## src/rtl/mult_arb_pkg.sv

```systemverilog
// Shared types and defaults for the multiplier arbiter: FSM state encoding,
// default sizing constants and the index-width helper.
package mult_arb_pkg;

    localparam int DEFAULT_NUM_REQ    = 2;
    localparam int DEFAULT_DATA_WIDTH = 32;

    typedef enum logic [1:0] {
        ST_IDLE  = 2'd0,
        ST_ISSUE = 2'd1,
        ST_WAIT  = 2'd2,
        ST_RESP  = 2'd3
    } arb_state_e;

    // Width of a requester index; a single requester still gets a 1-bit index.
    function automatic int idx_width(input int n);
        return (n > 1) ? $clog2(n) : 1;
    endfunction

endpackage

```

## src/rtl/rr_picker.sv

```systemverilog
// Combinational round-robin selection: the first asserted request at or
// above rr_ptr (wrapping to 0) wins, reported as one-hot, index and valid.
module rr_picker
    import mult_arb_pkg::*;
#(
    parameter int NUM_REQ = DEFAULT_NUM_REQ,
    parameter int IDX_W   = idx_width(NUM_REQ)
) (
    input  logic [NUM_REQ-1:0] req,
    input  logic [IDX_W-1:0]   rr_ptr,
    output logic [NUM_REQ-1:0] winner_oh,
    output logic [IDX_W-1:0]   winner_idx,
    output logic               valid
);

    logic [NUM_REQ-1:0] hit;
    logic [IDX_W-1:0]   cand_idx [NUM_REQ];

    // Candidate gi is the requester gi positions after rr_ptr, modulo NUM_REQ.
    genvar gi;
    generate
        for (gi = 0; gi < NUM_REQ; gi++) begin : g_cand
            logic [IDX_W:0] sum;
            assign sum = {1'b0, rr_ptr} + (IDX_W+1)'(gi);
            assign cand_idx[gi] = (sum >= (IDX_W+1)'(NUM_REQ))
                                ? IDX_W'(sum - (IDX_W+1)'(NUM_REQ))
                                : sum[IDX_W-1:0];
            assign hit[gi] = req[cand_idx[gi]];
        end
    endgenerate

    // Scan from the farthest candidate down so the nearest hit is kept.
    always_comb begin
        valid      = 1'b0;
        winner_idx = '0;
        for (int k = NUM_REQ - 1; k >= 0; k--) begin
            if (hit[k]) begin
                valid      = 1'b1;
                winner_idx = cand_idx[k];
            end
        end
        winner_oh = valid ? (NUM_REQ'(1) << winner_idx) : '0;
    end

endmodule

```

## src/rtl/mult_arbiter.sv

```systemverilog
// Round-robin arbiter sharing one external multiplier between NUM_REQ requesters.
// Optional WAIT-state watchdog enabled by defining MULT_ARB_TIMEOUT_EN.
module mult_arbiter
    import mult_arb_pkg::*;
#(
    parameter int NUM_REQ        = DEFAULT_NUM_REQ,
    parameter int DATA_WIDTH     = DEFAULT_DATA_WIDTH,
    parameter int TIMEOUT_CYCLES = 64
) (
    input  logic                                 clk,
    input  logic                                 rst,
    input  logic [NUM_REQ-1:0]                   req,
    input  logic [NUM_REQ-1:0][DATA_WIDTH-1:0]   req_a,
    input  logic [NUM_REQ-1:0][DATA_WIDTH-1:0]   req_b,
    output logic [NUM_REQ-1:0]                   grant,
    output logic [NUM_REQ-1:0]                   resp_valid,
    output logic [DATA_WIDTH-1:0]                resp_data,
    output logic [DATA_WIDTH-1:0]                mult_a,
    output logic [DATA_WIDTH-1:0]                mult_b,
    output logic                                 mult_start,
    input  logic [DATA_WIDTH-1:0]                mult_out,
    input  logic                                 mult_done,
    output logic                                 busy,
    output logic                                 timeout_err
);

    localparam int               IDX_W    = idx_width(NUM_REQ);
    localparam logic [IDX_W-1:0] LAST_IDX = IDX_W'(NUM_REQ - 1);

    arb_state_e            state_q,      state_d;
    logic [IDX_W-1:0]      owner_q,      owner_d;
    logic [IDX_W-1:0]      rr_ptr_q,     rr_ptr_d;
    logic [NUM_REQ-1:0]    grant_q,      grant_d;
    logic [NUM_REQ-1:0]    resp_valid_q, resp_valid_d;
    logic [DATA_WIDTH-1:0] resp_data_q,  resp_data_d;
    logic [DATA_WIDTH-1:0] mult_a_q,     mult_a_d;
    logic [DATA_WIDTH-1:0] mult_b_q,     mult_b_d;
    logic                  mult_start_q, mult_start_d;
    logic                  busy_q,       busy_d;

    logic [NUM_REQ-1:0]    pick_oh;
    logic [IDX_W-1:0]      pick_idx;
    logic                  pick_valid;
    logic [NUM_REQ-1:0]    owner_oh;

`ifdef MULT_ARB_TIMEOUT_EN
    localparam int              WD_W     = $clog2(TIMEOUT_CYCLES + 1);
    localparam logic [WD_W-1:0] WD_LIMIT = WD_W'(TIMEOUT_CYCLES - 1);

    logic [WD_W-1:0] wd_cnt_q, wd_cnt_d;
    logic            timeout_err_q, timeout_err_d;
`else
    // TIMEOUT_CYCLES has no effect without the watchdog.
    localparam int unused_timeout_cycles = TIMEOUT_CYCLES;
`endif

    rr_picker #(
        .NUM_REQ (NUM_REQ),
        .IDX_W   (IDX_W)
    ) u_picker (
        .req        (req),
        .rr_ptr     (rr_ptr_q),
        .winner_oh  (pick_oh),
        .winner_idx (pick_idx),
        .valid      (pick_valid)
    );

    assign owner_oh = NUM_REQ'(1) << owner_q;

    always_comb begin
        state_d      = state_q;
        owner_d      = owner_q;
        rr_ptr_d     = rr_ptr_q;
        grant_d      = '0;
        resp_valid_d = '0;
        mult_start_d = 1'b0;
        mult_a_d     = mult_a_q;
        mult_b_d     = mult_b_q;
        resp_data_d  = resp_data_q;
`ifdef MULT_ARB_TIMEOUT_EN
        wd_cnt_d      = '0;
        timeout_err_d = timeout_err_q;
`endif
        unique case (state_q)
            // Requests are only looked at here, so a held req cannot re-grant mid-operation.
            ST_IDLE: begin
                if (pick_valid) begin
                    owner_d      = pick_idx;
                    mult_a_d     = req_a[pick_idx];
                    mult_b_d     = req_b[pick_idx];
                    grant_d      = pick_oh;
                    mult_start_d = 1'b1;
                    state_d      = ST_ISSUE;
                end
            end
            ST_ISSUE: begin
                state_d = ST_WAIT;
            end
            ST_WAIT: begin
                if (mult_done) begin
                    resp_data_d  = mult_out;
                    resp_valid_d = owner_oh;
                    state_d      = ST_RESP;
                end
`ifdef MULT_ARB_TIMEOUT_EN
                else if (wd_cnt_q == WD_LIMIT) begin
                    timeout_err_d = 1'b1;
                    resp_data_d   = '0;
                    resp_valid_d  = owner_oh;
                    state_d       = ST_RESP;
                end else begin
                    wd_cnt_d = wd_cnt_q + WD_W'(1);
                end
`endif
            end
            ST_RESP: begin
                rr_ptr_d = (owner_q == LAST_IDX) ? '0 : owner_q + IDX_W'(1);
                state_d  = ST_IDLE;
            end
            default: begin
                state_d = ST_IDLE;
            end
        endcase
        busy_d = (state_d != ST_IDLE);
    end

    always_ff @(posedge clk or posedge rst) begin
        if (rst) begin
            state_q      <= ST_IDLE;
            owner_q      <= '0;
            rr_ptr_q     <= '0;
            grant_q      <= '0;
            resp_valid_q <= '0;
            resp_data_q  <= '0;
            mult_a_q     <= '0;
            mult_b_q     <= '0;
            mult_start_q <= 1'b0;
            busy_q       <= 1'b0;
        end else begin
            state_q      <= state_d;
            owner_q      <= owner_d;
            rr_ptr_q     <= rr_ptr_d;
            grant_q      <= grant_d;
            resp_valid_q <= resp_valid_d;
            resp_data_q  <= resp_data_d;
            mult_a_q     <= mult_a_d;
            mult_b_q     <= mult_b_d;
            mult_start_q <= mult_start_d;
            busy_q       <= busy_d;
        end
    end

`ifdef MULT_ARB_TIMEOUT_EN
    always_ff @(posedge clk or posedge rst) begin
        if (rst) begin
            wd_cnt_q      <= '0;
            timeout_err_q <= 1'b0;
        end else begin
            wd_cnt_q      <= wd_cnt_d;
            timeout_err_q <= timeout_err_d;
        end
    end

    assign timeout_err = timeout_err_q;
`else
    assign timeout_err = 1'b0;
`endif

    assign grant      = grant_q;
    assign resp_valid = resp_valid_q;
    assign resp_data  = resp_data_q;
    assign mult_a     = mult_a_q;
    assign mult_b     = mult_b_q;
    assign mult_start = mult_start_q;
    assign busy       = busy_q;

endmodule

```

## config.mk

```make
export PLATFORM = asap7
export DESIGN_NAME = mult_arbiter
export DESIGN_NICKNAME = d
export VERILOG_FILES = /design/src/rtl/mult_arb_pkg.sv /design/src/rtl/rr_picker.sv /design/src/rtl/mult_arbiter.sv
export SDC_FILE = /design/constraint.sdc
export NUM_CORES = 1
export LEC_CHECK = 0
export BUFFER_PORTS_ARGS = -buffer_cell BUFx2_ASAP7_75t_R
export CAP_MARGIN = 20
export CORE_UTILIZATION = 25
export CORNER = TC
export CTS_BUF_LIST = BUFx4_ASAP7_75t_R BUFx8_ASAP7_75t_R
export DETAILED_ROUTE_END_ITERATION = 16
export GPL_ROUTABILITY_DRIVEN = 0
export PLACE_DENSITY = 0.47
export SYNTH_ARGS = -nofsm -noshare
export SYNTH_HDL_FRONTEND = slang
export SYNTH_HIERARCHICAL = 1
export SYNTH_MINIMUM_KEEP_SIZE = 0
export SYNTH_SLANG_ARGS = --single-unit
```

## constraint.sdc

```tcl
# times in ps, capacitances in fF
create_clock -name clk -period 420 [get_ports clk]
set_clock_uncertainty 5 [all_clocks]
set_input_delay 42 -clock clk [delete_from_list [all_inputs] [get_ports clk]]
set_output_delay 42 -clock clk [all_outputs]
set_load 3 [all_outputs]
```

## asap7_excerpts/config.mk

```make
# From asap7/config.mk (excerpt)
# The design's config.mk overrides what is set with ?=.
export DONT_USE_CELLS          = *x1p*_ASAP7* *xp*_ASAP7*
export DONT_USE_CELLS          += SDF* ICG*
export PLACE_DENSITY ?= 0.60
export MIN_ROUTING_LAYER       ?= M2
export MIN_CLK_ROUTING_LAYER   ?= M4
export MAX_ROUTING_LAYER       ?= M7
```

## asap7_excerpts/tech.lef

```lef
# From asap7/lef/asap7_tech_1x_201209.lef (excerpt)
LAYER M1
  TYPE ROUTING ;
  DIRECTION VERTICAL ;
  PITCH 0.036 ;
  WIDTH 0.018 ;
END M1
LAYER M2
  TYPE ROUTING ;
  DIRECTION HORIZONTAL ;
  WIDTH 0.018 ;
  PITCH 0.045 0.036 ;
END M2
LAYER M3
  TYPE ROUTING ;
  DIRECTION VERTICAL ;
  PITCH 0.036 ;
  WIDTH 0.018 ;
END M3
LAYER M4
  TYPE ROUTING ;
  DIRECTION HORIZONTAL ;
  PITCH 0.048 ;
  WIDTH 0.024 ;
END M4
LAYER M5
  TYPE ROUTING ;
  DIRECTION VERTICAL ;
  PITCH 0.048 ;
  WIDTH 0.024 ;
END M5
LAYER M6
  TYPE ROUTING ;
  DIRECTION HORIZONTAL ;
  PITCH 0.064 ;
  WIDTH 0.032 ;
END M6
LAYER M7
  TYPE ROUTING ;
  DIRECTION VERTICAL ;
  PITCH 0.064 ;
  WIDTH 0.032 ;
  TYPE ROUTING ;
  DIRECTION VERTICAL ;
END M7
# From asap7/lef/asap7sc7p5t_28_R_1x_220121a.lef (excerpt)
SITE asap7sc7p5t
  CLASS CORE ;
  SIZE 0.054 BY 0.270 ;
END asap7sc7p5t
```

## asap7_excerpts/setRC.tcl

```tcl
# From asap7/setRC.tcl (excerpt)
# Resistance in kohm and capacitance in fF, per um of wire. Final timing uses extracted values instead.
set_layer_rc -layer M2 -resistance 4.62311E-02 -capacitance 1.84542E-01
set_layer_rc -layer M3 -resistance 3.63251E-02 -capacitance 1.53955E-01
set_layer_rc -layer M4 -resistance 2.03083E-02 -capacitance 1.89434E-01
set_layer_rc -layer M5 -resistance 1.93005E-02 -capacitance 1.71593E-01
set_layer_rc -layer M6 -resistance 1.18619E-02 -capacitance 1.76146E-01
set_layer_rc -layer M7 -resistance 1.25311E-02 -capacitance 1.47030E-01
set_wire_rc -signal -resistance 3.23151E-02 -capacitance 1.73323E-01
set_wire_rc -clock -resistance 5.13971E-02 -capacitance 1.44549E-01
```

## asap7_excerpts/cells.lib

```liberty
/* Excerpt of the cell library that the flow read, with its values unchanged. It holds, for a
   selection of cell families, the type with the most instances after synthesis of run 1. It also
   covers part of the worst setup path after synthesis of run 1. Some of that path's arcs have their
   delay table, with only the index points near the path's slews and loads. All files have the units
   and conditions of the first. Other cells, attributes and tables are omitted. */
/* asap7/lib/NLDM/asap7sc7p5t_AO_RVT_TT_nldm_211120.lib.gz */
library (asap7sc7p5t_AO_RVT_TT_nldm_211120) {
  delay_model : table_lookup;
  capacitive_load_unit (1,ff);
  leakage_power_unit : "1pW";
  time_unit : "1ps";
  voltage_unit : "1V";
  nom_temperature : 25;
  nom_voltage : 0.7;
  operating_conditions (PVT_0P7V_25C) {
    process : 1;
    temperature : 25;
    voltage : 0.7;
  }
  cell (AOI21x1_ASAP7_75t_R) {
    area : 0.11664;
    leakage_power () {
      value : 126.959;
    }
    pin (Y) {
      direction : output;
      function : "(!A1 * !B) + (!A2 * !B)";
    }
    pin (A1) {
      direction : input;
      capacitance : 1.11252;
      rise_capacitance : 1.09883;
      fall_capacitance : 1.11252;
    }
    pin (A2) {
      direction : input;
      capacitance : 0.963289;
      rise_capacitance : 0.963289;
      fall_capacitance : 0.962465;
    }
    pin (B) {
      direction : input;
      capacitance : 1.13437;
      rise_capacitance : 1.13437;
      fall_capacitance : 1.1324;
    }
  }
}
/* asap7/lib/NLDM/asap7sc7p5t_INVBUF_RVT_TT_nldm_220122.lib.gz */
library (asap7sc7p5t_INVBUF_RVT_TT_nldm_211120) {
  lu_table_template (delay_template_7x7_x1) {
    variable_1 : input_net_transition;
    variable_2 : total_output_net_capacitance;
  }
  cell (BUFx2_ASAP7_75t_R) {
    area : 0.0729;
    pin (Y) {
      direction : output;
      function : "A";
      timing () {
        related_pin : "A";
        timing_sense : positive_unate;
        timing_type : combinational;
        cell_rise (delay_template_7x7_x1) {
          index_1 ("10, 20, 40, 80");
          index_2 ("2.88, 5.76, 11.52, 23.04");
          values ( \
            "22.2233, 28.3809, 39.8884, 62.7182", \
            "25.515, 31.5351, 43.0399, 65.9169", \
            "31.04, 37.1229, 48.6769, 71.4952", \
            "38.488, 44.615, 56.2311, 79.1033" \
          );
        }
      }
    }
    pin (A) {
      direction : input;
      capacitance : 0.534279;
      rise_capacitance : 0.534279;
      fall_capacitance : 0.53423;
    }
  }
  cell (INVx1_ASAP7_75t_R) {
    area : 0.04374;
    leakage_power () {
      value : 51.1588;
    }
    pin (Y) {
      direction : output;
      function : "!A";
      timing () {
        related_pin : "A";
        timing_sense : negative_unate;
        timing_type : combinational;
        cell_rise (delay_template_7x7_x1) {
          index_1 ("20, 40");
          index_2 ("1.44, 2.88, 5.76");
          values ( \
            "15.2686, 21.1646, 32.4575", \
            "20.6986, 28.2361, 39.9619" \
          );
        }
      }
    }
    pin (A) {
      direction : input;
      capacitance : 0.619928;
      rise_capacitance : 0.619928;
      fall_capacitance : 0.619647;
    }
  }
}
/* asap7/lib/NLDM/asap7sc7p5t_OA_RVT_TT_nldm_211120.lib.gz */
library (asap7sc7p5t_OA_RVT_TT_nldm_211120) {
  lu_table_template (delay_template_7x7_x1) {
    variable_1 : input_net_transition;
    variable_2 : total_output_net_capacitance;
  }
  cell (OA21x2_ASAP7_75t_R) {
    area : 0.10206;
    pin (Y) {
      direction : output;
      function : "(A1 * B) + (A2 * B)";
      timing () {
        related_pin : "A2";
        timing_sense : positive_unate;
        timing_type : combinational;
        cell_rise (delay_template_7x7_x1) {
          index_1 ("20, 40");
          index_2 ("1.44, 2.88");
          values ( \
            "25.0815, 28.7889", \
            "30.4579, 34.2161" \
          );
        }
      }
    }
    pin (A1) {
      direction : input;
      capacitance : 0.554684;
      rise_capacitance : 0.547145;
      fall_capacitance : 0.554684;
    }
    pin (A2) {
      direction : input;
      capacitance : 0.584891;
      rise_capacitance : 0.583924;
      fall_capacitance : 0.584891;
    }
    pin (B) {
      direction : input;
      capacitance : 0.572654;
      rise_capacitance : 0.572654;
      fall_capacitance : 0.565111;
    }
  }
}
/* asap7/lib/NLDM/asap7sc7p5t_SEQ_RVT_TT_nldm_220123.lib */
library (asap7sc7p5t_SEQ_RVT_TT_nldm_220123) {
  lu_table_template (delay_template_7x7) {
    variable_1 : input_net_transition;
    variable_2 : total_output_net_capacitance;
  }
  cell (DFFASRHQNx1_ASAP7_75t_R) {
    area : 0.37908;
    leakage_power () {
      value : 288.555;
    }
    pin (QN) {
      direction : output;
      function : "IQN";
      timing () {
        related_pin : "CLK";
        timing_sense : non_unate;
        timing_type : rising_edge;
        cell_fall (delay_template_7x7) {
          index_1 ("5, 10");
          index_2 ("0.72, 1.44");
          values ( \
            "52.3163, 58.133", \
            "54.0278, 59.8579" \
          );
        }
      }
    }
    pin (CLK) {
      direction : input;
      capacitance : 0.462899;
      rise_capacitance : 0.462899;
      fall_capacitance : 0.461096;
    }
    pin (D) {
      direction : input;
      capacitance : 0.561679;
      rise_capacitance : 0.561679;
      fall_capacitance : 0.558755;
    }
    pin (RESETN) {
      direction : input;
      capacitance : 0.73979;
      rise_capacitance : 0.73979;
      fall_capacitance : 0.737324;
    }
    pin (SETN) {
      direction : input;
      capacitance : 1.07945;
      rise_capacitance : 1.07724;
      fall_capacitance : 1.07945;
    }
    ff (IQN,IQNN) {
      clear : "!SETN";
      clocked_on : "CLK";
      next_state : "!D";
      preset : "!RESETN";
    }
  }
}
```

# --- Word-level counts from Yosys, hierarchy flattened ---
# Index checks and enable logic that the tools add are counted.
word_totals:
  regBits: 106
  wordCells: 52
  output_inout_bits: 103
classes:
  shift: 2
  n_addsub: 4
  n_eq_ne: 3
  n_reduce_logical: 4
  muxes: 24
  order_cmp: 5
ops:
  columns: ["op", "count"]
  rows:
  - ["32-bit two-way mux", 4]
  - ["1-bit two-way mux", 13]
  - ["2-bit two-way mux", 6]
  - ["2-bit one-hot mux with 4 select lines", 1]
  - ["1-bit by 2-bit less-than comparator with 1-bit output, second input constant", 3]
  - ["2-bit equality test, second input constant", 2]
  - ["2-bit AND reduction", 2]
  - ["1-bit by 1-bit left shift with 2-bit output, first input constant", 2]
  - ["1-bit by 1-bit adder with 2-bit output, second input constant", 1]
  - ["2-bit by 1-bit equality test with 1-bit output, second input constant", 1]
  - ["1-bit by 2-bit greater-or-equal comparator with 1-bit output, second input constant", 1]
  - ["2-bit greater-or-equal comparator, second input constant", 1]
  - ["2-bit zero test", 1]
  - ["2-bit nonzero test", 1]
  - ["1-bit subtractor, second input constant", 2]
  - ["1-bit adder, second input constant", 1]

# --- Depth between registers and ports, before layout ---
# Gate-level depths: netlist of run 1.
logic_depth:
  word_depth: 10
  depth_mapped: 7

# --- By module ---
# Netlist of run 1, hierarchy kept.
by_module_without_submodules:
  columns: ["module", "cells_per_inst", "area_each_um2", "instances", "seq_area_each_um2"]
  rows:
  - ["mult_arbiter", 626, 82.421, 1, 40.182]
  - ["rr_picker", 5, 0.467, 1, 0.000]

# --- Least setup slack after synthesis of run 1 ---
# OpenSTA, ideal clock, no wires.
synth_timing:
  path_type: "register -> register"
  from: "reg rr_ptr_q"
  to: "reg mult_b_q[3], in the netlist mult_b[3]"
  stages_incl_launch_ff: 8
  arrival_time_ps: 229.3
  setup_slack_ps: 159.9
  required_ps: 389.2
  period_less_slack_ps: 260.1
  cell_sequence: "DFFASRHQNx1 -> INVx1 -> OA21x2 -> BUFx2 -> BUFx2 -> NAND2x1 -> OA211x2 -> AOI21x1"
synth_between:
  elab_chain_len: 9
synth_lines:
  columns: ["element", "line", "rtl"]
  rows:
  - ["from (decl)", "mult_arbiter.sv:32", "logic [IDX_W-1:0] rr_ptr_q, rr_ptr_d;"]
  - ["from (signal assigned)", "mult_arbiter.sv:142", "rr_ptr_q <= rr_ptr_d;"]
  - ["1-bit by 1-bit adder with 2-bit output", "rr_picker.sv:24", "assign sum = {1'b0, rr_ptr} + (IDX_W+1)'(gi);"]
  - ["2-bit greater-or-equal comparator / 1-bit subtractor (equally long branches)", "rr_picker.sv:25, rr_picker.sv:26", null]
  - ["1-bit two-way mux", "rr_picker.sv:26", "? IDX_W'(sum - (IDX_W+1)'(NUM_REQ))"]
  - ["1-bit two-way mux (not written as such) (2 in a row)", "rr_picker.sv:28", "assign hit[gi] = req[cand_idx[gi]];"]
  - ["1-bit two-way mux", "rr_picker.sv:37", "if (hit[k]) begin"]
  - ["1-bit two-way mux (*)", "rr_picker.sv:37", null]
  - ["net pick_idx", "mult_arbiter.sv:42", "logic [IDX_W-1:0] pick_idx;"]
  - ["32-bit two-way mux (not written as such) (*) (2 in a row)", "mult_arbiter.sv:90", "mult_b_d = req_b[pick_idx];"]
  - ["to (signal assigned)", "mult_arbiter.sv:147", "mult_b_q <= mult_b_d;"]
  - ["to (decl)", "mult_arbiter.sv:37", "logic [DATA_WIDTH-1:0] mult_b_q, mult_b_d;"]
# Mark *: on every way through the listed nets, which the timed path passes. The rest lies on a longest branch. The select of a mux whose other input is x is not followed.
# A chain may end at the register's enable or synchronous reset.

# --- Final worst setup path of run 1 ---
layout_timing:
  from: "reg rr_ptr_q"
  to: "reg mult_a_q[12], in the netlist mult_a[12]"
layout_between:
  elab_chain_len: 9
layout_lines:
  columns: ["element", "line", "rtl"]
  rows:
  - ["1-bit by 1-bit adder with 2-bit output", "rr_picker.sv:24", null]
  - ["2-bit greater-or-equal comparator / 1-bit subtractor (equally long branches)", "rr_picker.sv:25, rr_picker.sv:26", null]
  - ["1-bit two-way mux", "rr_picker.sv:26", null]
  - ["1-bit two-way mux (not written as such) (2 in a row)", "rr_picker.sv:28", null]
  - ["1-bit two-way mux", "rr_picker.sv:37", null]
  - ["1-bit two-way mux (*)", "rr_picker.sv:37", null]
  - ["net pick_idx", "mult_arbiter.sv:42", null]
  - ["32-bit two-way mux (not written as such) (*) (2 in a row)", "mult_arbiter.sv:89", "mult_a_d = req_a[pick_idx];"]
  - ["to (signal assigned)", "mult_arbiter.sv:146", "mult_a_q <= mult_a_d;"]
  - ["to (decl)", "mult_arbiter.sv:36", "logic [DATA_WIDTH-1:0] mult_a_q, mult_a_d;"]
# Marked as above.

# --- The excerpt's cells in the synthesized netlist of run 1 ---
synth_cells_by_type:
  columns: ["cell_type", "count", "total_area_um2"]
  rows:
  - ["INVx1", 202, 8.835]
  - ["DFFASRHQNx1", 106, 40.182]
  - ["AOI21x1", 97, 11.314]
  - ["BUFx2", 29, 2.114]
  - ["OA21x2", 1, 0.102]
  - ["types not in the excerpt (20)", 196, 20.339]
  - ["all cells", 631, 82.887]

# --- Worst setup path after synthesis of run 1, arc by arc ---
# OpenSTA, ideal clock, no wires.
synth_path_start:
  path_type: "register -> register"
  launch_clock_arrival_ps: 0.0
synth_arcs:
  columns: ["cell_type", "pins", "edges", "in_slew_ps", "fanout", "load_cap_fF", "cell_delay_ps", "out_arrival_ps"]
  rows:
  - ["DFFASRHQNx1", "CLK to QN", "rise to fall", 0.0, 1, 0.62, 49.8, 49.8]
  - ["INVx1", "A to Y", "fall to rise", 20.3, 3, 2.10, 18.1, 67.9]
  - ["OA21x2", "A2 to Y", "rise to rise", 23.1, 4, 2.14, 27.7, 95.6]
  - ["BUFx2", "A to Y", "rise to rise", 15.2, 10, 5.34, 29.1, 124.7]
  - ["BUFx2", "A to Y", "rise to rise", 27.2, 10, 9.90, 41.8, 166.5]
  - ["NAND2x1", "A to Y", "rise to fall", 46.9, 1, 0.40, 12.3, 178.8]
  - ["OA211x2", "C to Y", "fall to fall", 10.8, 1, 1.13, 38.0, 216.8]
  - ["AOI21x1", "B to Y", "fall to rise", 14.5, 1, 0.56, 12.5, 229.3]
synth_capture:
  arrival_time_ps: 229.3
  required_ps: 389.2
  setup_slack_ps: 159.9

==> reports/results.ini, run 1 <==
[min_path]
worst_hold_path.num_cells=4
hold_path.class=input pin to register

[clocking]
cts_buffers=9
clock_tree_from_tritoncts=done
cts.root.buffer_cell=BUFx4_ASAP7_75t_R
clock_sink_count=106
cts_clock_pin_slew_for_the_worst_setup_and_hold_paths_ps=29
max-clock-path-buffers=2
clock_tree.htree_level_count=3
insertion_delay_to_the_later_sink_of_the_worst_skew_pair_ps=67
post_cts.repair.setup_buffers=0

[yosys]
netlist_area_um2=82.9
ys_seq_elements=106
netlist_top_cells_area=DFFASRHQNx1_ASAP7_75t_R 48%, AOI21x1_ASAP7_75t_R 14%, INVx1_ASAP7_75t_R 11%, OA211x2_ASAP7_75t_R 9.0%, NAND2x1_ASAP7_75t_R 6.9%
yosysSeqAreaShare_pct=48.5
share_of_the_synthesized_netlist_area_taken_by_xor_and_xnor_gates_pct=0.193
ys_types=25
syn_inst=631
adder_cell_fraction_of_synth_area_pct=0
ys.warnings.count=33
post_synthesis_compound_gate_area_fraction_pct=23.0
synth_top_area_share_pct=48.5
synth_top_cell_by_area=DFFASRHQNx1_ASAP7_75t_R
synth_comb_area_leader=compound AO/OA/AOI/OAI gates
post_synth_and_or_nand_nor_area_fraction_pct=12.0
synth_area_per_cell_um2=0.131

[drt]
via_per_inst=5.72
m2_length_um=830
detailedRoute.firstPassIterationCount=2
drt_wl_total_mm=2.27
amount_of_wire_on_m4_after_detailed_routing_um=182
drt_first_iter_violations=118
antenna_left=0
routed-via-count=6960
post-route-drc-count=0
detailroute.wirelength.m3_mm=1.07
routedWlPerCell_um=1.86

[power_and_ir_drop]
total_power_w=0.00163
max-vdd-ir-drop_mv=4.41
power_leakage_nw=80.3
p_per_area_nw_per_um2=14000

[die]
chipWidth_um=20.2
die_span_in_y_um=20.2
start_util_pct=25.3
die-area_um2=408
number_of_placed_i_o_pins=268
fp.coreArea_um2=328
rows=67

[finish]
layout.cells.most_common=BUFx2_ASAP7_75t_R
areaGrowthSynthToFinish_pct=40.8
layout_common_cells=366 x BUFx2_ASAP7_75t_R, 201 x INVx1_ASAP7_75t_R, 106 x DFFASRHQNx1_ASAP7_75t_R, 106 x TIEHIx1_ASAP7_75t_R, 97 x AOI21x1_ASAP7_75t_R
stdcell_count=1217
num_antenna_cells=0
final_nets=1244
share_of_final_layout_standard_cells_stronger_than_drive_strength_1_pct=43.2
design_area_um2=117

[place]
placement_cell_area_um2=108
port_buffers=266
placed_cells=1102
dp_hpwl_mm=1.66

[sta]
report.final.slew_viol_count=0
final.hold.worst_slack_ps=4.44
setup_viol=0
finalSetupTns_ps=0
period_needed_ps=309
slew_headroom_pct=54.8
max_freq_mhz=3240
worst_slew_pin_slew_ps=145
min_period_over_period_pct=73.6
hold_viol=0
rsz0062_at_grt=false

[setup_path]
crit_type=register to register
worstPathCellList=INVx1 -> OA21x2 -> BUFx6f -> NAND2x1 -> OA211x2 -> BUFx2 -> AOI21x1
reg2reg_depth=7
data_arrival_time_of_the_critical_path_ps=353
worstPathRequired_ps=464
cp_slowest_stage_delay_ps=59
cp_max_fo=59
slowest_stage_cell_crit_path=DFFASRHQNx1_ASAP7_75t_R
timing.critical_path.from_type=register
setup.worst_path.end_class=register

[grt]
number_of_global_route_vias_before_repair=6685
grt_max_degree=71
grt.total_usage_pct=6.73
total_overflow_reported_by_the_global_router=0
grt_first_pass_wirelength_mm=3.46

[outcome]
run_status=complete, no violations

[job]
max_cap_violations=0

==> area by class of cell <==
class	instances	area, um2
Tie cell	107	4.68
Inverter	206	9.13
Clock inverter	2	0.117
Fill cell	1763	212
Timing Repair Buffer	376	27.8
Tap cell	134	3.91
Multi-Input combinational cell	273	29.2
Sequential cell	106	40.2
Clock buffer	13	1.62
==> final timing paths <==
| check | start | end | slack (ps) |
|---|---|---|---|
| worst max register to register | rr_ptr_q | mult_a[12] | 111 |
| worst min register to register | mult_a[16] | mult_a[16] | 50 |
| max in group asynchronous | rst | mult_a[9] | 293 |
| worst min-delay path | req_b[8] | mult_b[8] | 4 |
| worst max-delay path | rr_ptr_q | mult_a[12] | 111 |
| min in group asynchronous | rst | resp_data[15] | 16 |
==> power by group <==
part           internal [W]  total (W)  leakage, nW  switching [W]
sequential         0.000522   0.000633         19.7       0.000111
clock             0.0000719   0.000169         2.13      0.0000970
combinational      0.000350   0.000827         58.4       0.000476
==> state kept, by name, summed over array words and instances (netlist names) <==
register    flops
state_q         2
grant           2
mult_a         32
mult_start      1
busy            1
resp_valid      2
rr_ptr_q        1
mult_b         32
resp_data      32
owner_q         1
==> cell usage after synthesis (all sizes together) <==
| library cell | instances |
|---|---|
| DFFASRHQN | 106 |
| OR3 | 2 |
| AOI21 | 97 |
| TIEHI | 1 |
| AND2 | 2 |
| AND3 | 1 |
| OA211 | 64 |
| TIELO | 1 |
| INV | 206 |
| AO21 | 2 |
| OA21 | 1 |
| XOR2 | 1 |
| AND4 | 33 |
| OR2 | 3 |
| NAND2 | 65 |
| NOR2 | 2 |
| BUF | 44 |
==> critical path, delay by kind of cell (launching register included) <==
kind / cells / cell delay [ps]
AOI/OAI and AO/OA: 3 / 94
DFF: 1 / 59
buffers and inverters: 3 / 91
and+or+nand+nor: 1 / 17
==> through the flow <==
| stage | util (%) | setup slack (ps) |
|---|---|---|
| floorplan | - | 90.7 |
| global placement | 32.8 | 137 |
| detailed placement | 32.8 | 138 |
| CTS | 34.4 | 119 |
| global route | 35.5 | 106 |
| finish | 35.5 | 111 |
==> layer usage <==
metal	part of all wire, %	global-route usage (%)	vias up
M1	-	-	2729
M2	37	13.8	3694
M5	7.9	3.72	0
M3	47	13.0	353
M6	0	0	0
M4	8.0	2.66	184
M7	0	0	-
==> kinds of logic (layout without fill, tap and decap cells) <==
| family | count (synthesis) | after routing |
|---|---|---|
| buffers and inverters | 250 | 597 |
| AO/OA/AOI/OAI | 164 | 164 |
| AND/OR/NAND/NOR | 108 | 108 |
| flip-flops | 106 | 106 |
| other | 2 | 107 |
| XOR/XNOR | 1 | 1 |
==> repair_timing <==
| item | 4_1_cts | 5_1_grt |
|---|---|---|
| hold buffers | 49 | 51 |
| gates resized for setup | 0 | 0 |
| hold endpoints to repair | 57 | 36 |
| endpoints found under the setup margin | 0 | 0 |
Power figures use the tool's default switching activity.
==> inputs of run 2 (changes only) <==
- clock period: 420 -> 290 ps (I/O delays scaled with it)
==> run 2 against run 1 <==
Utilization increased by 2.7 points. Sequential power increased by 45%. Die area unchanged. Clock power increased by 37%. Sequential share of layout area decreased by 2.4 points. Global-route usage increased by 0.20 points. Final area increased by 7.5%. Largest cell class unchanged. Critical path depth increased by 1. Worst hold slack got worse by 0.058 ps. Highest routed layer unchanged. Final cell count increased by 9.1%. Routed wire length increased by 1.7%.
==> reports/results.ini, run 2 (synthesis gave the netlist of run 1 again) <==
[outcome]
run_status=complete, no violations

[clocking]
cts_clock_pin_slew_for_the_worst_setup_and_hold_paths_ps=34
clock_sink_count=106
cts_buffers=9
clock_tree_from_tritoncts=done
cts.root.buffer_cell=BUFx4_ASAP7_75t_R
clock_tree.htree_level_count=3
insertion_delay_to_the_later_sink_of_the_worst_skew_pair_ps=67
max-clock-path-buffers=2

[place]
dp_hpwl_mm=1.67
port_buffers=266
post_place_worst_slack_ps=30.8
placed_cells=1106

[finish]
fillerInstances=1794
share_of_final_layout_standard_cells_stronger_than_drive_strength_1_pct=48.6
num_antenna_cells=0
areaGrowthSynthToFinish_pct=51.3
layout_common_cells=472 x BUFx2_ASAP7_75t_R, 200 x INVx1_ASAP7_75t_R, 106 x DFFASRHQNx1_ASAP7_75t_R, 106 x TIEHIx1_ASAP7_75t_R, 97 x AOI21x1_ASAP7_75t_R
stdcell_count=1328
layout.cells.most_common=BUFx2_ASAP7_75t_R
final_nets=1354

[grt]
grt.busiest_layer=M3
m4_track_utilization_from_global_routing_pct=3.00
grt_max_degree=66
total_overflow_reported_by_the_global_router=0
globalRoutem2Util_pct=13.5
number_of_global_route_vias_before_repair=7524
grt_first_pass_wirelength_mm=3.61
grt.total_usage_pct=6.92
grtUsagem3_pct=14.2

[die]
chipWidth_um=20.2
rows=67
fp.coreArea_um2=328
number_of_placed_i_o_pins=268
die_span_in_y_um=20.2
die-area_um2=408
start_util_pct=25.3

[drt]
post-route-drc-count=0
drt_first_iter_violations=116
detailedRoute.firstPassIterationCount=4
routedWlPerCell_um=1.73
routed-via-count=7467
drt_wl_total_mm=2.30
via_per_inst=5.62
antenna_left=0

[min_path]
hold_path.class=input pin to register
min-delay-start=req_b[25]

[sta]
min_period_over_period_pct=98.2
worst_slew_pin_slew_ps=150
max_freq_mhz=3510
rsz0062_at_grt=true
period_needed_ps=285
setup_viol=0
hold_viol=0
slew_headroom_pct=53.0
post-route-worst-setup-slack_ps=5.31
report.final.slew_viol_count=0

[setup_path]
crit_type=register to register
critical_path.n_buffers_inverters=4
cp_max_fo=40
worstPathCellList=INVx2 -> OA21x2 -> BUFx10 -> NAND2x1 -> OA211x2 -> BUFx2 -> AOI21x1 -> BUFx2
timing.critical_path.from_type=register
worstPathRequired_ps=341
crit_start=rr_ptr_q
cp_top_family=buffers and inverters
data_arrival_time_of_the_critical_path_ps=336
slowest_stage_cell_crit_path=DFFASRHQNx1_ASAP7_75t_R
cp_slowest_stage_delay_ps=65
most_frequent_cp_cell=BUFx2_ASAP7_75t_R
setup.worst_path.end_class=register
timing.rr.start=rr_ptr_q

[power_and_ir_drop]
power_leakage_nw=89.6
max-vdd-ir-drop_mv=5.29
p_per_area_nw_per_um2=19300

[job]
max_cap_violations=0

==> run 2: changes by cell type in the layout (fill, tap and decap cells not counted), moves of 2 or more <==
cell and change:
BUFx10_ASAP7_75t_R +2, BUFx2_ASAP7_75t_R +106, BUFx3_ASAP7_75t_R +2, BUFx8_ASAP7_75t_R -4
CKINVDCx5p33_ASAP7_75t_R +2
==> run 2: stage by stage <==
stage	area (um2)	total power, W	utilization, %	hold slack, ps	setup TNS [ps]
global placement	108	0.00210	33.0	50.7	0
floorplan	87.5	0.00179	-	37.9	0
finish	125	0.00242	38.2	4.39	0
detailed placement	108	0.00210	33.0	50.4	0
global route	125	0.00253	38.2	0.0516	-5.37
CTS	124	0.00244	37.7	0.00450	0
==> run 2: final cells by class <==
class                      instances  area, um2  share of cell area, %
sequential                       106       40.2                   32.0
tie                              107       4.68                   3.73
timing repair buffer             486       36.3                   29.0
multi-input combinational        273       29.2                   23.3
clock buffer                       9      0.919                  0.733
clock inverter                     7       1.04                  0.826
inverter                         206       9.14                   7.29
tap                              134       3.91                   3.12
==> run 2: what timing repair did <==
item / 4_1_cts / 5_1_grt
hold buffers: 188 / 18
endpoints found under the setup margin: 0 / 15
resized for setup: 0 / 4
setup buffers: 0 / 0
hold endpoints to repair: 126 / 18
==> run 2: final timing paths <==
path	slack, ps	cells after the start	endpoint
setup / recovery	5	8	mult_b[31]
hold / removal	4	5	mult_b[25]
setup reg to reg	5	8	mult_b[31]
hold reg to reg	50	1	mult_a[16]
max in group asynchronous	185	5	mult_a[30]
min in group asynchronous	4	4	mult_b[17]
==> run 2: metal layers <==
metal | vias up | wire (um)
M7 | - | 0
M6 | 0 | 0
M5 | 0 | 182
M4 | 180 | 203
M3 | 385 | 1110
M2 | 3952 | 804
M1 | 2950 | -
==> run 2: tightest hold or removal path: stages <==
cell and delay, ps:
BUFx2_ASAP7_75t_R 16, INVx1_ASAP7_75t_R 7, OA211x2_ASAP7_75t_R 23, BUFx2_ASAP7_75t_R 17, AOI21x1_ASAP7_75t_R 7
==> run 2: power by group <==
group	switching, W	leakage [nW]	internal, W
sequential	0.000161	19.7	0.000755
combinational	0.000704	68.1	0.000565
clock	0.000162	1.79	0.0000693
total	0.00103	89.6	0.00139
==> inputs of run 3 (changes only) <==
- clock period: 290 -> 321 ps (I/O delays scaled with it)
==> run 3 against run 2 <==
Via count is 4.2% lower. Highest routed layer unchanged. Largest power group unchanged. Register-to-register slack better by 26 ps. Combinational power shrank 11%. Sequential power down 9.4%. Critical path depth down 2. Die area did not move. Final cell count fell by 3.7%. Global-route usage about the same. Total power is 11% lower.
==> reports/results.ini, run 3 (synthesis gave the netlist of run 1 again) <==
[outcome]
run_status=complete, no violations

[clocking]
cts_buffers=9
clock_sink_count=106
clock_tree_from_tritoncts=done
post_cts.repair.setup_buffers=0
cts_clock_pin_slew_for_the_worst_setup_and_hold_paths_ps=28
max-clock-path-buffers=2
insertion_delay_to_the_later_sink_of_the_worst_skew_pair_ps=67
cts.root.buffer_cell=BUFx4_ASAP7_75t_R
clock_tree.htree_level_count=3

[drt]
amount_of_wire_on_m4_after_detailed_routing_um=193
via_per_inst=5.59
detailroute.wirelength.m3_mm=1.06
routed-via-count=7152
drt_wl_total_mm=2.28
antenna_left=0
drt_first_iter_violations=123
detailedRoute.firstPassIterationCount=3
m2_length_um=827
post-route-drc-count=0
routedWlPerCell_um=1.78

[finish]
num_antenna_cells=0
layout.cells.most_common=BUFx2_ASAP7_75t_R
final_nets=1308
layout_common_cells=428 x BUFx2_ASAP7_75t_R, 201 x INVx1_ASAP7_75t_R, 106 x DFFASRHQNx1_ASAP7_75t_R, 106 x TIEHIx1_ASAP7_75t_R, 97 x AOI21x1_ASAP7_75t_R
fillerInstances=1810
share_of_final_layout_standard_cells_stronger_than_drive_strength_1_pct=46.3
areaGrowthSynthToFinish_pct=46.2

[grt]
total_overflow_reported_by_the_global_router=0
number_of_global_route_vias_before_repair=7184
grt_first_pass_wirelength_mm=3.60
grt_max_degree=71
grt.total_usage_pct=6.92

[place]
dp_hpwl_mm=1.65
port_buffers=266

[power_and_ir_drop]
p_per_area_nw_per_um2=17800
power.clock.fraction_pct=9.5
power_leakage_nw=85.8
p_comb_share_pct=52.1
intPower_w=0.00126
switchingPower_w=0.000901
max-vdd-ir-drop_mv=6.19
power_switching_share_pct=41.7
total_power_w=0.00216
power.sequential.fraction_pct=38.3

[die]
die_span_in_y_um=20.2
start_util_pct=25.3
number_of_placed_i_o_pins=268
rows=67
die-area_um2=408
fp.coreArea_um2=328
chipWidth_um=20.2

[sta]
worst_slew_pin_slew_ps=151
period_needed_ps=290
finalSetupTns_ps=0
max_freq_mhz=3450
slew_headroom_pct=52.7
final.hold.worst_slack_ps=5.26
hold_viol=0
rsz0062_at_grt=false
min_period_over_period_pct=90.4
report.final.slew_viol_count=0
setup_viol=0

[setup_path]
slowest_stage_cell_crit_path=DFFASRHQNx1_ASAP7_75t_R
timing.critical_path.from_type=register
setup.worst_path.end_class=register
data_arrival_time_of_the_critical_path_ps=333
worstPathCellList=INVx2 -> OR3x2 -> INVx4 -> OA211x2 -> BUFx2 -> AOI21x1
worstPathRequired_ps=363
crit_type=register to register
cp_slowest_stage_delay_ps=81
cp_max_fo=66

[min_path]
hold_path.class=input pin to register

[job]
max_cap_violations=0

-- run 3: cell types whose count changed in the layout (fill, tap and decap cells not counted), sizes merged --
cell / change
CKINVDC: -2
BUF: -42
INV: -5
-- run 3: timing repair --
| action | 4_1_cts | 5_1_grt |
|---|---|---|
| setup endpoints to repair | 0 | 0 |
| hold endpoints to repair | 128 | 2 |
| hold buffers | 160 | 2 |
| resized for setup | 0 | 0 |
-- run 3: worst max-delay path, delay by kind of cell (launching register included) --
family                 cells  cell delay, ps
AOI/OAI and AO/OA          2              75
buffers and inverters      3              71
DFF                        1              81
and+or+nand+nor            1              24
-- run 3: metal layers --
metal / vias up / part of all wire (%) / global-route usage, %
M2: 3734 / 36 / 14.1
M5: 0 / 8.5 / 3.63
M6: 0 / 0 / 0
M1: 2855 / - / -
M7: - / 0 / 0
M3: 381 / 47 / 13.7
M4: 182 / 8.5 / 2.65
-- run 3: power by group through the flow --
stage / combinational [W] / sequential, W / clock, W
6_report: 0.00113 / 0.000829 / 0.000206
5_1_grt: 0.00119 / 0.000844 / 0.000225
4_1_cts: 0.00114 / 0.000831 / 0.000214
3_5_place_dp: 0.00105 / 0.000844 / 0
3_3_place_gp: 0.00105 / 0.000844 / 0
2_1_floorplan: 0.000792 / 0.000826 / 0
-- run 3: through the flow --
stage                     util, %  cell area [um2]  std cells  worst slack, ps
after CTS                    36.9              121       1277             31.1
after floorplan                 -             87.5        736             1.60
after global routing         36.9              121       1279             15.8
after global placement       32.9              108       1104             48.9
final                        36.9              121       1279             30.9
after detailed placement     32.9              108       1104             48.6
-- run 3: path summary, 6_finish.rpt --
kind                             start  depth (start not counted)           end  slack, ps
min                        mult_out[0]                          4  resp_data[0]          5
min in group asynchronous          rst                          4    mult_b[16]         15
max reg2reg                 state_q[1]                          6    mult_a[26]         31
max in group asynchronous          rst                          5    mult_start        197
min reg2reg                 mult_b[10]                          1    mult_b[10]         51
max                         state_q[1]                          6    mult_a[26]         31
-- run 3: layout make-up --
class / count / area [um2] / area share [%]
repair buffers: 440 / 32.7 / 26.9
inverters: 206 / 9.13 / 7.53
flip-flops and latches: 106 / 40.2 / 33.1
tie cells: 107 / 4.68 / 3.86
multi-input cells: 273 / 29.2 / 24.1
well taps: 134 / 3.91 / 3.22
clock buffers: 13 / 1.47 / 1.21
